===== src/rtl/sync_timekeeper.sv =====
// Local real-time clock: qualifies the quasi-static SPI time frame across domains,
// validates it, and keeps a free-running second..year counter in the clk domain.
module sync_timekeeper #(
    parameter int unsigned CLK_HZ = 25_000_000
) (
    input  logic        clk,
    input  logic        reset_n,
    input  logic [31:0] frame,
    output logic        time_valid,
    output logic        sync_active,
    output logic        frame_err,
    output logic        tick_1hz,
    output logic [5:0]  second,
    output logic [5:0]  minute,
    output logic [4:0]  hour24,
    output logic [3:0]  hour12,
    output logic        pm,
    output logic [4:0]  day,
    output logic [3:0]  month,
    output logic [4:0]  year
);

    localparam int unsigned PW = (CLK_HZ > 1) ? $clog2(CLK_HZ) : 1;
    localparam logic [PW-1:0] P_MAX = PW'(CLK_HZ - 1);

    logic [31:0]   w1_q, w2_q, w3_q, last_q, last_d;
    logic [PW-1:0] presc_q, presc_d;
    logic          valid_q, valid_d, err_q, err_d;
    logic [5:0]    sec_q, sec_d, min_q, min_d;
    logic [4:0]    hr_q, hr_d, day_q, day_d, yr_q, yr_d;
    logic [3:0]    mon_q, mon_d;

    logic       qual, accept, f_ok, load;
    logic [5:0] f_sec, f_min;
    logic [4:0] f_hr, f_day, f_yr;
    logic [3:0] f_mon;

    function automatic logic [4:0] month_len(input logic [3:0] m, input logic [1:0] y_lo);
        case (m)
            4'd2:                      return (y_lo == 2'd0) ? 5'd29 : 5'd28;
            4'd4, 4'd6, 4'd9, 4'd11:   return 5'd30;
            default:                   return 5'd31;
        endcase
    endfunction

    assign f_yr  = w3_q[30:26];
    assign f_mon = w3_q[25:22];
    assign f_day = w3_q[21:17];
    assign f_hr  = w3_q[16:12];
    assign f_min = w3_q[11:6];
    assign f_sec = w3_q[5:0];

    // A word counts once it has been stable for two synchronizer stages and is new.
    always_comb begin
        qual   = (w2_q == w3_q) && (w3_q != last_q);
        accept = qual && !w3_q[31];
        f_ok   = (f_sec <= 6'd59) && (f_min <= 6'd59) && (f_hr <= 5'd23) &&
                 (f_mon >= 4'd1) && (f_mon <= 4'd12) &&
                 (f_day >= 5'd1) && (f_day <= month_len(f_mon, f_yr[1:0]));
        load   = accept && f_ok;
    end

    // A load in the terminal prescaler cycle swallows that second.
    assign tick_1hz = (presc_q == P_MAX) && !load;

    always_comb begin
        last_d  = accept ? w3_q : last_q;
        err_d   = accept && !f_ok;
        valid_d = valid_q | load;
        presc_d = (load || presc_q == P_MAX) ? '0 : presc_q + PW'(1);
        sec_d   = sec_q;
        min_d   = min_q;
        hr_d    = hr_q;
        day_d   = day_q;
        mon_d   = mon_q;
        yr_d    = yr_q;
        if (load) begin
            sec_d = f_sec;
            min_d = f_min;
            hr_d  = f_hr;
            day_d = f_day;
            mon_d = f_mon;
            yr_d  = f_yr;
        end else if (tick_1hz) begin
            if (sec_q != 6'd59) begin
                sec_d = sec_q + 6'd1;
            end else begin
                sec_d = 6'd0;
                if (min_q != 6'd59) begin
                    min_d = min_q + 6'd1;
                end else begin
                    min_d = 6'd0;
                    if (hr_q != 5'd23) begin
                        hr_d = hr_q + 5'd1;
                    end else begin
                        hr_d = 5'd0;
                        if (day_q != month_len(mon_q, yr_q[1:0])) begin
                            day_d = day_q + 5'd1;
                        end else begin
                            day_d = 5'd1;
                            if (mon_q != 4'd12) begin
                                mon_d = mon_q + 4'd1;
                            end else begin
                                mon_d = 4'd1;
                                yr_d  = (yr_q == 5'd31) ? 5'd0 : yr_q + 5'd1;
                            end
                        end
                    end
                end
            end
        end
    end

    always_ff @(posedge clk or negedge reset_n) begin
        if (!reset_n) begin
            w1_q    <= '0;
            w2_q    <= '0;
            w3_q    <= '0;
            last_q  <= '0;
            presc_q <= '0;
            valid_q <= 1'b0;
            err_q   <= 1'b0;
            sec_q   <= 6'd0;
            min_q   <= 6'd0;
            hr_q    <= 5'd0;
            day_q   <= 5'd1;
            mon_q   <= 4'd1;
            yr_q    <= 5'd0;
        end else begin
            w1_q    <= frame;
            w2_q    <= w1_q;
            w3_q    <= w2_q;
            last_q  <= last_d;
            presc_q <= presc_d;
            valid_q <= valid_d;
            err_q   <= err_d;
            sec_q   <= sec_d;
            min_q   <= min_d;
            hr_q    <= hr_d;
            day_q   <= day_d;
            mon_q   <= mon_d;
            yr_q    <= yr_d;
        end
    end

    assign time_valid  = valid_q;
    assign sync_active = w3_q[31];
    assign frame_err   = err_q;
    assign second      = sec_q;
    assign minute      = min_q;
    assign hour24      = hr_q;
    assign pm          = (hr_q >= 5'd12);
    assign hour12      = 4'(pm ? hr_q - 5'd12 : hr_q);
    assign day         = day_q;
    assign month       = mon_q;
    assign year        = yr_q;

endmodule

===== config.mk =====
export PLATFORM = ihp-sg13g2
export DESIGN_NAME = sync_timekeeper
export DESIGN_NICKNAME = d
export VERILOG_FILES = /design/src/rtl/sync_timekeeper.sv
export SDC_FILE = /design/constraint.sdc
export NUM_CORES = 1
export LEC_CHECK = 0
export BUFFER_PORTS_ARGS = -buffer_cell sg13g2_buf_2
export CORE_MARGIN = 25
export CORE_UTILIZATION = 35
export DETAILED_ROUTE_END_ITERATION = 16
export PLACE_DENSITY = 0.55
export SLEW_MARGIN = 20
export SYNTH_ARGS = -nofsm -noshare
export SYNTH_HDL_FRONTEND = slang
export SYNTH_SLANG_ARGS = --single-unit

===== constraint.sdc =====
create_clock -name clk -period 2.5 [get_ports clk]
set_clock_uncertainty 0.15 [all_clocks]
set_input_delay 0.25 -clock clk [delete_from_list [all_inputs] [get_ports clk]]
set_output_delay 0.25 -clock clk [all_outputs]
set_load 0.01 [all_outputs]

===== ihp-sg13g2_excerpts/config.mk =====
# Excerpt of ihp-sg13g2/config.mk
# A value set with ?= is a default, which the design's own settings replace.
export DONT_USE_CELLS += \
sg13g2_lgcp_1 \
sg13g2_sighold \
sg13g2_slgcp_1 \
sg13g2_dfrbp_2
export CORE_MARGIN ?= 17.5
export PLACE_DENSITY ?= 0.65
export MIN_ROUTING_LAYER    ?= Metal2
export MAX_ROUTING_LAYER    ?= Metal5

===== ihp-sg13g2_excerpts/tech.lef =====
# Excerpt of ihp-sg13g2/lef/sg13g2_tech.lef
LAYER Metal2
  TYPE ROUTING ;
  DIRECTION VERTICAL ;
  PITCH 0.48 ;
  WIDTH 0.20 ;
END Metal2
LAYER Metal3
  TYPE ROUTING ;
  DIRECTION HORIZONTAL ;
  PITCH 0.42 ;
  WIDTH 0.20 ;
END Metal3
LAYER Metal4
  TYPE ROUTING ;
  DIRECTION VERTICAL ;
  PITCH 0.48 ;
  WIDTH 0.20 ;
END Metal4
LAYER Metal5
  TYPE ROUTING ;
  DIRECTION HORIZONTAL ;
  PITCH 0.42 ;
  WIDTH 0.20 ;
END Metal5
# Excerpt of ihp-sg13g2/lef/sg13g2_stdcell.lef
SITE CoreSite
  CLASS CORE ;
  SIZE 0.48 BY 3.78 ;
END CoreSite

===== ihp-sg13g2_excerpts/setRC.tcl =====
# Excerpt of ihp-sg13g2/setRC.tcl
# kohm/um and pF/um, for estimates until the routed wires are extracted.
set_layer_rc -layer Metal2 -resistance 2.53519E-03 -capacitance 1.69121E-04
set_layer_rc -layer Metal3 -resistance 1.54329E-03 -capacitance 1.82832E-04
set_layer_rc -layer Metal4 -resistance 6.31424E-04 -capacitance 1.66454E-04
set_layer_rc -layer Metal5 -resistance 6.84051E-04 -capacitance 8.57431E-05
set_wire_rc -signal -resistance 2.07259E-03 -capacitance 1.73072E-04
set_wire_rc -clock -resistance 2.48603E-03 -capacitance 1.44812E-04

===== ihp-sg13g2_excerpts/cells.lib =====
/* Excerpt of the cell library that the flow read, with its values unchanged. It holds, for a
   selection of cell families, the type with the most instances after synthesis (run 1). It also
   covers part of the worst setup path after layout (run 1). Delay tables are given for some arcs of
   that path. Everything else is left out. */
/* ihp-sg13g2/lib/sg13g2_stdcell_typ_1p20V_25C.lib */
library (sg13g2_stdcell_typ_1p20V_25C) {
  delay_model : table_lookup;
  capacitive_load_unit (1,pf);
  leakage_power_unit : "1pW";
  time_unit : "1ns";
  voltage_unit : "1V";
  nom_temperature : 25;
  nom_voltage : 1.2;
  operating_conditions (sg13g2_stdcell_typ_1p20V_25C) {
    process : 1;
    temperature : 25;
    voltage : 1.2;
  }
  lu_table_template (TIMING_DELAY_7x7ds1) {
    variable_1 : input_net_transition;
    variable_2 : total_output_net_capacitance;
  }
  cell (sg13g2_dfrbpq_1) {
    area : 48.9888;
    cell_leakage_power : 510.516;
    pin (Q) {
      direction : "output";
      function : "IQ";
      max_capacitance : 0.3;
    }
    pin (CLK) {
      direction : "input";
      capacitance : 0.00276968;
      rise_capacitance : 0.00296935;
      fall_capacitance : 0.00253673;
    }
    pin (D) {
      direction : "input";
      capacitance : 0.00141962;
      rise_capacitance : 0.00140953;
      fall_capacitance : 0.00142972;
    }
    pin (RESET_B) {
      direction : "input";
      capacitance : 0.00508666;
      rise_capacitance : 0.00509659;
      fall_capacitance : 0.00507838;
    }
    ff (IQ,IQN) {
      clear : "RESET_B'";
      clocked_on : "CLK";
      next_state : "D";
    }
  }
  cell (sg13g2_mux2_1) {
    area : 18.144;
    cell_leakage_power : 246.339;
    pin (X) {
      direction : "output";
      function : "(!S*A0)+(S*A1)";
      max_capacitance : 0.3;
    }
    pin (A0) {
      direction : "input";
      capacitance : 0.00278055;
      rise_capacitance : 0.00282301;
      fall_capacitance : 0.00273808;
    }
    pin (A1) {
      direction : "input";
      capacitance : 0.00288461;
      rise_capacitance : 0.0029269;
      fall_capacitance : 0.00284232;
    }
    pin (S) {
      direction : "input";
      capacitance : 0.00505031;
      rise_capacitance : 0.00509659;
      fall_capacitance : 0.00500403;
    }
  }
  cell (sg13g2_nor2b_1) {
    area : 9.072;
    pin (Y) {
      direction : "output";
      function : "!(A+!B_N)";
      max_capacitance : 0.3;
      timing () {
        related_pin : "A";
        timing_sense : negative_unate;
        timing_type : combinational;
        cell_rise (TIMING_DELAY_7x7ds1) {
          index_1 ("0.0186, 0.0966, 0.174, 0.3294, 0.6408, 1.263, 2.5074");
          index_2 ("0.001, 0.0234, 0.039, 0.0648, 0.108, 0.18, 0.3");
          values ( \
            "0.035322, 0.168088, 0.258256, 0.406608, 0.655046, 1.06863, 1.75833", \
            "0.0582541, 0.20336, 0.293643, 0.442558, 0.691437, 1.1055, 1.79641", \
            "0.0706163, 0.236802, 0.328509, 0.477004, 0.725775, 1.13966, 1.83025", \
            "0.0874777, 0.29499, 0.396034, 0.549591, 0.798989, 1.21307, 1.90281", \
            "0.110197, 0.382883, 0.507566, 0.682776, 0.945476, 1.363, 2.05223", \
            "0.139934, 0.503086, 0.664438, 0.88547, 1.19399, 1.64713, 2.34657", \
            "0.178388, 0.659803, 0.878622, 1.17002, 1.56731, 2.11396, 2.89765" \
          );
        }
      }
    }
    pin (A) {
      direction : "input";
      capacitance : 0.00292348;
      rise_capacitance : 0.00299738;
      fall_capacitance : 0.00284958;
    }
    pin (B_N) {
      direction : "input";
      capacitance : 0.00226593;
      rise_capacitance : 0.00229613;
      fall_capacitance : 0.00223574;
    }
  }
  cell (sg13g2_xnor2_1) {
    area : 14.5152;
    cell_leakage_power : 194.767;
    pin (Y) {
      direction : "output";
      function : "!(A^B)";
      max_capacitance : 0.3;
    }
    pin (A) {
      direction : "input";
      capacitance : 0.00562179;
      rise_capacitance : 0.00565498;
      fall_capacitance : 0.0055886;
    }
    pin (B) {
      direction : "input";
      capacitance : 0.00508831;
      rise_capacitance : 0.00510961;
      fall_capacitance : 0.00506701;
    }
  }
  cell (sg13g2_xor2_1) {
    area : 14.5152;
    pin (X) {
      direction : "output";
      function : "(A^B)";
      max_capacitance : 0.3;
      timing () {
        related_pin : "A";
        timing_sense : non_unate;
        timing_type : combinational;
        cell_fall (TIMING_DELAY_7x7ds1) {
          index_1 ("0.0186, 0.0966, 0.174, 0.3294, 0.6408, 1.263, 2.5074");
          index_2 ("0.001, 0.0234, 0.039, 0.0648, 0.108, 0.18, 0.3");
          values ( \
            "0.0442517, 0.138955, 0.203047, 0.308516, 0.485117, 0.778595, 1.26784", \
            "0.0733045, 0.176361, 0.240873, 0.346497, 0.523016, 0.817126, 1.30596", \
            "0.0923282, 0.208669, 0.275815, 0.382617, 0.559262, 0.853101, 1.34247", \
            "0.118799, 0.262004, 0.336922, 0.450603, 0.630615, 0.925128, 1.41487", \
            "0.154681, 0.345618, 0.437192, 0.567401, 0.763574, 1.06858, 1.56023", \
            "0.201595, 0.469382, 0.588273, 0.752501, 0.985054, 1.32551, 1.84362", \
            "0.266213, 0.638315, 0.806683, 1.02747, 1.32559, 1.73985, 2.33339" \
          );
        }
      }
    }
    pin (A) {
      direction : "input";
      capacitance : 0.00574527;
      rise_capacitance : 0.00581365;
      fall_capacitance : 0.00567688;
    }
    pin (B) {
      direction : "input";
      capacitance : 0.00513561;
      rise_capacitance : 0.00521677;
      fall_capacitance : 0.00505445;
    }
  }
}

; ---- The excerpt's cells in the synthesized netlist (run 1)
[synth_cells_by_type]
columns = lib_cell, n, total_area_um2
row1 = dfrbpq_1, 186, 9111.9
row2 = mux2_1, 54, 979.8
row3 = xnor2_1, 52, 754.8
row4 = xor2_1, 49, 711.2
row5 = nor2b_1, 14, 127.0
row6 = other types (25), 300, 2714.2
row7 = all cells, 655, 14398.9

; ---- Cell delays on the worst setup path of the routed design (run 1)
; Loads are pin plus wire capacitance. Wire resistance can move a delay away from a plain table lookup.
[layout_path_start]
path_type = reg-to-output
launch_clk_at_ns = 0.3647
[layout_arcs]
columns = lib_cell, pins, edge_in_out, wire_delay_in_ns, in_slew_ns, fanout, load_cap_pF, arc_delay_ns, t_out_ns
row1 = dfrbpq_1, CLK to Q, rise to rise, 0.0000, 0.0261, 4, 0.0321, 0.2491, 0.6139
row2 = xor2_1, A to X, rise to fall, 0.0006, 0.1358, 1, 0.0092, 0.1233, 0.7378
row3 = nor4_1, A to Y, fall to rise, 0.0001, 0.0815, 1, 0.0159, 0.3141, 1.0520
row4 = nand4_1, D to Y, rise to fall, 0.0004, 0.3137, 1, 0.0039, 0.1754, 1.2277
row5 = nor2_1, B to Y, fall to rise, 0.0000, 0.1002, 2, 0.0100, 0.1172, 1.3449
row6 = nor3_2, C to Y, rise to fall, 0.0001, 0.1075, 2, 0.0099, 0.0607, 1.4058
row7 = buf_2, A to X, fall to fall, 0.0002, 0.0684, 7, 0.0326, 0.1269, 1.5329
row8 = buf_1, A to X, fall to fall, 0.0001, 0.0625, 6, 0.0274, 0.1360, 1.6690
row9 = nor2b_1, A to Y, fall to rise, 0.0002, 0.0909, 1, 0.0046, 0.0800, 1.7492
row10 = buf_2, A to X, rise to rise, 0.0000, 0.0680, 1, 0.0223, 0.1124, 1.8617
[layout_capture]
t_arrival_ns = 1.8624
required_ns = 2.1000
setup_slack_ns = 0.2376

==> run summary, run 1 <==
outcome -> complete, but fails checks
failing checks -> max-fanout violations
# setup viols final -> 0
# IOs -> 74
Final GP Congestion -> 0.496
post-synthesis cell type count -> 30
mapped cell area -> 14400 um^2
n_taps -> 0
Metal4 Track Usage GR -> 0.133%
FP Rows -> 53
GRT Max-Usage Layer -> Metal2
total track usage -> 5.29%
Hold WS -> 0.0399 ns
CTS Buffer Depth -> 3
post-synthesis register bit count -> 186
switching share of power -> 14.6%
Metal2 Wirelength -> 13700 um
minimum clock period -> 2.26 ns
Setup Fix Bufs, Post-CTS -> 0
Die H -> 253 um
Post-Syn Instances -> 655
First-pass DRT Iterations -> 4
syn avg cell area -> 22.0 um^2
Metal3 global-route usage -> 8.56%
critical path launch point type -> flip-flop
largest net degree at the start of global routing -> 17
vias per cell -> 6.24
Root Driver -> buf_8
Synth area leaders -> dfrbpq_1 (63%), mux2_1 (6.8%), xnor2_1 (5.2%)
H-tree depth -> 5
Post-DRT Antenna Nets -> 0
internal power -> 6.03 mW
total global routing overflow -> 0
n_diodes -> 0
DR vias -> 5179
share of cells above drive strength 1 -> 16.1%
Synthesis Warnings -> 1
initial DRC count -> 199
clock sinks -> 186
RSZ-0062 raised after global routing -> no
max-fanout violation count -> 1
vias in the first global route -> 5541
die area -> 63900 um^2
Psw -> 1.03 mW
Worst setup EP type -> primary output
GR Util Metal2 -> 12.9%
Placeable Area -> 40500 um^2
Syn Nets -> 689
Max Fclk -> 442 MHz
area leader, netlist -> dfrbpq_1
global-route wire length before repair -> 39400 um
Final HPWL DP -> 19600 um
final hold viol count -> 0
Total Power -> 7.06 mW
# nets final -> 860
Peak VDD IR -> 5.47 mV
initial core utilization -> 35.6%
Clk pwr share -> 39.9%
critical path peak fanout -> 7
post-synthesis sequential area ratio -> 63.3%
PwrDens -> 410 nW/um^2
DR DRC count -> 0
average wire per standard cell -> 30.7 um
Final period util -> 90.5%
Worst Tran Pin Value -> 0.424 ns
crit path DAT -> 1.86 ns
CTS tree -> built
CTS Buf Count -> 49
area grow syn2layout -> 19.4%
Flop pwr share -> 57.9%
Metal3 wire length -> 11300 um
WS Path Type -> flip-flop to primary output
DR WL Metal4 -> 477 um
fin. max-slew vios -> 0
final setup TNS -> 0 ns
antenna violations before repair -> 0
worst endpoint required time -> 2.10 ns
Die Width -> 253 um
Synth top area share -> 63.3%
Hold Crit Class -> flip-flop to flip-flop
clock-pin slew on the worst setup and hold paths -> 0.03 ns
Slew headroom -> 83.1%
max cap viols -> 0
Clk Latency, worst-skew pair -> 0.38 ns
P_leak -> 1580 nW
Post-Route WL -> 25500 um
Port Buffers -> 73
Combinational Power Share -> 2.1%
-- power by group through the flow --
stage	combinational [mW]	sequential, mW	clock [mW]
after floorplan	0.0523	4.10	0
after global placement	0.119	4.12	0
after detailed placement	0.121	4.12	0
after CTS	0.153	4.09	2.86
after global routing	0.165	4.10	2.99
final	0.150	4.09	2.82
-- layout by cell type, fill, tap and decap left out, types with 4 or more instances in the layout --
master / count
a21o_1: 9
a21oi_1: 15
a22oi_1: 5
and2_1: 9
and4_1: 4
buf_1: 44
buf_16: 16
buf_2: 80
buf_8: 33
dfrbpq_1: 185
dlygate4sd3_1: 33
inv_1: 24
mux2_1: 54
nand2_1: 38
nand2b_1: 7
nand3_1: 20
nand4_1: 22
nor2_1: 42
nor2b_1: 14
nor3_1: 13
nor4_1: 18
o21ai_1: 22
or2_1: 7
or4_1: 4
xnor2_1: 52
xor2_1: 49
-- layer usage --
metal	part of all wire (%)	vias to the layer above
Metal5	0	-
Metal4	1.9	0
Metal3	44	73
Metal2	54	2382
Metal1	-	2724
-- repair_timing --
item | 4_1_cts | 5_1_grt
gates resized for setup | 0 | 2
endpoints found under the hold margin | 33 | 0
setup endpoints to repair | 0 | 1
hold buffers | 33 | 0
-- per-stage QoR --
stage	area, um^2	setup slack (ns)	util [%]	instances
3_5_place_dp	15100	0.380	37.3	742
5_1_grt	17200	0.0350	42.5	830
4_1_cts	17200	0.0243	42.4	830
3_3_place_gp	15100	0.377	37.3	742
2_1_floorplan	14400	0.750	-	655
6_report	17200	0.238	42.5	830
-- logic make-up after synthesis --
| kind of cell | synth area share (%) |
|---|---|
| muxes | 6.80 |
| and+or+nand+nor | 13.2 |
| DFF | 63.3 |
| xor gates and xnor gates | 10.2 |
| buffers and inverters | 3.06 |
| AOI/OAI and AO/OA | 3.50 |
-- cell usage after synthesis (all sizes together) --
cell type / instances
dfrbpq: 186
mux2: 54
xnor2: 52
xor2: 49
nor2: 42
nand2: 38
buf: 37
nand4: 22
o21ai: 22
nand3: 20
nor4: 20
inv: 19
a21oi: 15
nor2b: 14
nor3: 14
a21o: 9
and2: 9
nand2b: 7
or2: 7
a22oi: 5
and4: 4
or4: 4
and3: 2
nand3b: 2
or3: 2
-- worst max-delay path, stage by stage, from the launching register on --
cell      delay, ns
dfrbpq_1       0.25
xor2_1         0.12
nor4_1         0.31
nand4_1        0.18
nor2_1         0.12
nor3_2         0.06
buf_2          0.13
buf_1          0.14
nor2b_1        0.08
buf_2          0.11
-- sequential cells by signal, summed over array words and instances, names as in the netlist --
register    flops
last_q         32
day             5
second          6
month           4
presc_q        25
w2_q           32
w3_q           32
frame_err       1
hour24          5
time_valid      1
minute          6
w1_q           32
year            5
-- cell type report --
type	count	area (um^2)
inverter	19	105
clock buffer	49	1500
multi-input combinational	413	4850
fill	2347	23300
timing repair buffer	157	1580
clock inverter	6	32.7
sequential	186	9110
-- worst paths after layout --
path                                   from     endpoint  slack, ns  cells after the start
min in group asynchronous           reset_n     w1_q[29]       0.34                      2
max in group asynchronous           reset_n  presc_q[12]       1.13                      5
worst max register to register  presc_q[18]      year[4]       0.37                      8
worst max-delay path               w3_q[30]     tick_1hz       0.24                      9
worst min register to register     w1_q[28]     w2_q[28]       0.04                      0
worst min-delay path               w1_q[28]     w2_q[28]       0.04                      0
(Power assumes the default switching activity.)
==> run 2: changes to the inputs <==
--- a/config.mk
+++ b/config.mk
@@ -7,2 +7,3 @@
 export LEC_CHECK = 0
+export ABC_AREA = 1
 export BUFFER_PORTS_ARGS = -buffer_cell sg13g2_buf_2
==> constraint.sdc (replaced) <==
create_clock -name clk -period 2.5 [get_ports clk]
set_clock_uncertainty 0.15 [all_clocks]
set_input_delay 0.375 -clock clk [delete_from_list [all_inputs] [get_ports clk]]
set_output_delay 0.375 -clock clk [all_outputs]
set_load 0.01 [all_outputs]
==> run 2 against run 1 <==
Net effect: the run still ends with max-fanout violations unresolved; largest power group unchanged; register-to-register slack got worse by 0.13 ns; die area rose by 1.5%; first-iteration DRC count rose by 26%; area after synthesis rose by 1.8%; clock power barely moved; sequential cell count did not move.
==> run summary, run 2 <==
crit path DAT -> 1.76 ns (-0.10 ns)
final hold viol count -> 0 (unchanged)
Hold WS -> 0.0341 ns (-0.00581 ns)
Worst setup EP type -> primary output
Metal2 Wirelength -> 14300 um (+4.6%)
commonest non-fill, non-tap cells in the layout -> dfrbpq_1 (185), nand2_1 (155), nor2_1 (102)
top_reg_cell synth -> dfrbpq_1
Peak VDD IR -> 12.7 mV (+130%)
DR DRC count -> 0 (unchanged)
max cap viols -> 0 (unchanged)
crit-path cells -> inv_2 -> nand2_1 -> o21ai_1 -> nor2_1 -> nand2_1 -> nor2_1 -> nand2_1 -> nor2_1 -> nand3_1 -> inv_2 -> nor2_1 -> buf_2
total global routing overflow -> 0 (unchanged)
H-tree depth -> 5 (unchanged)
Die H -> 255 um (+0.72%)
Post-Layout Cell Count -> 1049 (+26%)
clock sinks -> 186 (unchanged)
initial DRC count -> 251 (+26%)
setup ws final -> 0.217 ns (-0.0202 ns)
# setup viols final -> 0 (unchanged)
Max Fclk -> 438 MHz (-0.89%)
Port Buffers -> 73 (unchanged)
PwrDens -> 400 nW/um^2 (-2.5%)
area leader, netlist -> dfrbpq_1
Post-DRT Antenna Nets -> 0 (unchanged)
Core Util, Final -> 43.3% (+0.83 points)
flop2flop setup slack -> 0.24 ns (-0.13 ns)
minimum clock period -> 2.28 ns (+0.0202 ns)
Synth top area share -> 62.2% (-1.1 points)
failing checks -> max-fanout violations
Die Width -> 255 um (+0.72%)
Final period util -> 91.3% (+0.81 points)
Final GP Congestion -> 0.499 (+0.52%)
largest net degree at the start of global routing -> 17 (unchanged)
pre-CTS setup slack -> 0.0911 ns (-0.289 ns)
area grow syn2layout -> 20.7%
vias per cell -> 5.84 (-6.5%)
FP Rows -> 53 (unchanged)
outcome -> complete, but fails checks
total track usage -> 5.87% (+0.57 points)
most numerous cell in the Yosys netlist -> dfrbpq_1
Worst Tran Pin Value -> 0.260 ns (-0.164 ns)
First-pass DRT Iterations -> 4 (unchanged)
post-synthesis sequential area ratio -> 62.2% (-1.1 points)
mapped cell area -> 14700 um^2 (+1.8%)
most common cell after layout, fill and taps aside -> dfrbpq_1
Hold Crit Class -> flip-flop to flip-flop
multi-input logic area -> 4840 um^2 (-0.22%)
Reg area -> 9110 um^2 (unchanged)
n_taps -> 0 (unchanged)
clock-pin slew on the worst setup and hold paths -> 0.03 ns (about the same)
Clk Latency, worst-skew pair -> 0.38 ns (about the same)
Synthesis Warnings -> 1 (unchanged)
Placeable Area -> 40900 um^2 (+0.95%)
Slew headroom -> 89.6% (+6.6 points)
syn avg cell area -> 17.3 um^2 (-21%)
Synth area leaders -> dfrbpq_1 (62%), nand2_1 (7.7%), nor2_1 (5.1%)
worst endpoint required time -> 1.98 ns (-0.12 ns)
Cells after DPL -> 955 (+29%)
Post-Syn Instances -> 846 (+29%)
vias in the first global route -> 6395 (+15%)
Metal3 wire length -> 13400 um (+18%)
critical path peak fanout -> 6 (-1)
P_leak -> 1550 nW (-1.4%)
CP max-delay cell -> dfrbpq_2
crit-path max cell delay -> 0.23 ns (-0.08 ns)
Syn Nets -> 880 (+28%)
RSZ-0062 raised after global routing -> no
WS Path Type -> flip-flop to primary output
CTS Buffer Depth -> 3 (unchanged)
DR vias -> 6121 (+18%)
fill count -> 2466 (+5.1%)
fin. max-slew vios -> 0 (unchanged)
average wire per standard cell -> 26.9 um (-13%)
post-synthesis register bit count -> 186 (unchanged)
Placed Area -> 15600 um^2 (+3.0%)
Post-synth top cells -> dfrbpq_1 (186), nand2_1 (155), nor2_1 (103)
fin area -> 17700 um^2 (+2.9%)
post-synthesis cell type count -> 25 (-17%)
# IOs -> 74 (unchanged)
WP buf/inv -> 3 (unchanged)
critical path launch point type -> flip-flop
Root Driver -> buf_8
Final HPWL DP -> 21900 um (+12%)
Total Power -> 7.09 mW (+0.41%)
initial core utilization -> 35.9% (+0.30 points)
n_diodes -> 0 (unchanged)
die area -> 64900 um^2 (+1.5%)
final setup TNS -> 0 ns (unchanged)
CTS Buf Count -> 49 (unchanged)
crit-path leading delay family -> simple AND/OR/NAND/NOR gates
Post-Route WL -> 28200 um (+11%)
global-route wire length before repair -> 43600 um (+11%)
# nets final -> 1079 (+25%)
CTS tree -> built
DR WL Metal4 -> 480 um (+0.63%)
max-fanout violation count -> 1 (unchanged)
antenna violations before repair -> 0 (unchanged)
most common cell type on the critical path -> nor2_1
share of cells above drive strength 1 -> 13.3% (-2.8 points)
==> run 2: what timing repair did <==
action	4_1_cts	5_1_grt
endpoints found under the hold margin	32	0
cloned	0	0
resized for setup	1	6
pin swaps	1	3
endpoints found under the setup margin	1	19
hold buffers	32	0
setup buffers	1	6
==> run 2: final timing paths <==
kind | start | endpoint | cells after the start
max | w3_q[24] | tick_1hz | 12
min | w1_q[27] | w2_q[27] | 0
max reg2reg | w3_q[8] | year[3] | 17
min reg2reg | w1_q[27] | w2_q[27] | 0
max in group asynchronous | reset_n | day[1] | 4
min in group asynchronous | reset_n | w2_q[10] | 1
==> run 2: where the power goes <==
group,switching [mW],internal (mW)
Combinational,0.0966,0.0782
Sequential,0.0385,4.04
Clock,0.920,1.91
==> run 2: area by class of cell <==
type	instances	share of cell area, %
sequential	186	51.5
multi-input combinational	543	27.4
timing repair buffer	173	9.60
clock buffer	49	8.50
inverter	92	2.86
clock inverter	6	0.185
==> run 2: layer usage <==
metal / global-route usage, % / part of all wire, % / up-vias
Metal4: 0 / 1.7 / 0
Metal5: 0 / 0 / -
Metal2: 13.7 / 51 / 2735
Metal1: - / - / 3302
Metal3: 10.1 / 47 / 84
==> run 2: cell families (layout without fill, tap and decap cells) <==
logic type      count (synthesis)  after routing  share of synthesized area (%)
mux                             3              3                          0.371
xor+xnor                       45             45                           4.46
simple gates                  368            368                           20.0
compound gates                127            127                           8.14
flops                         186            186                           62.2
buf+inv                       117            320                           4.84
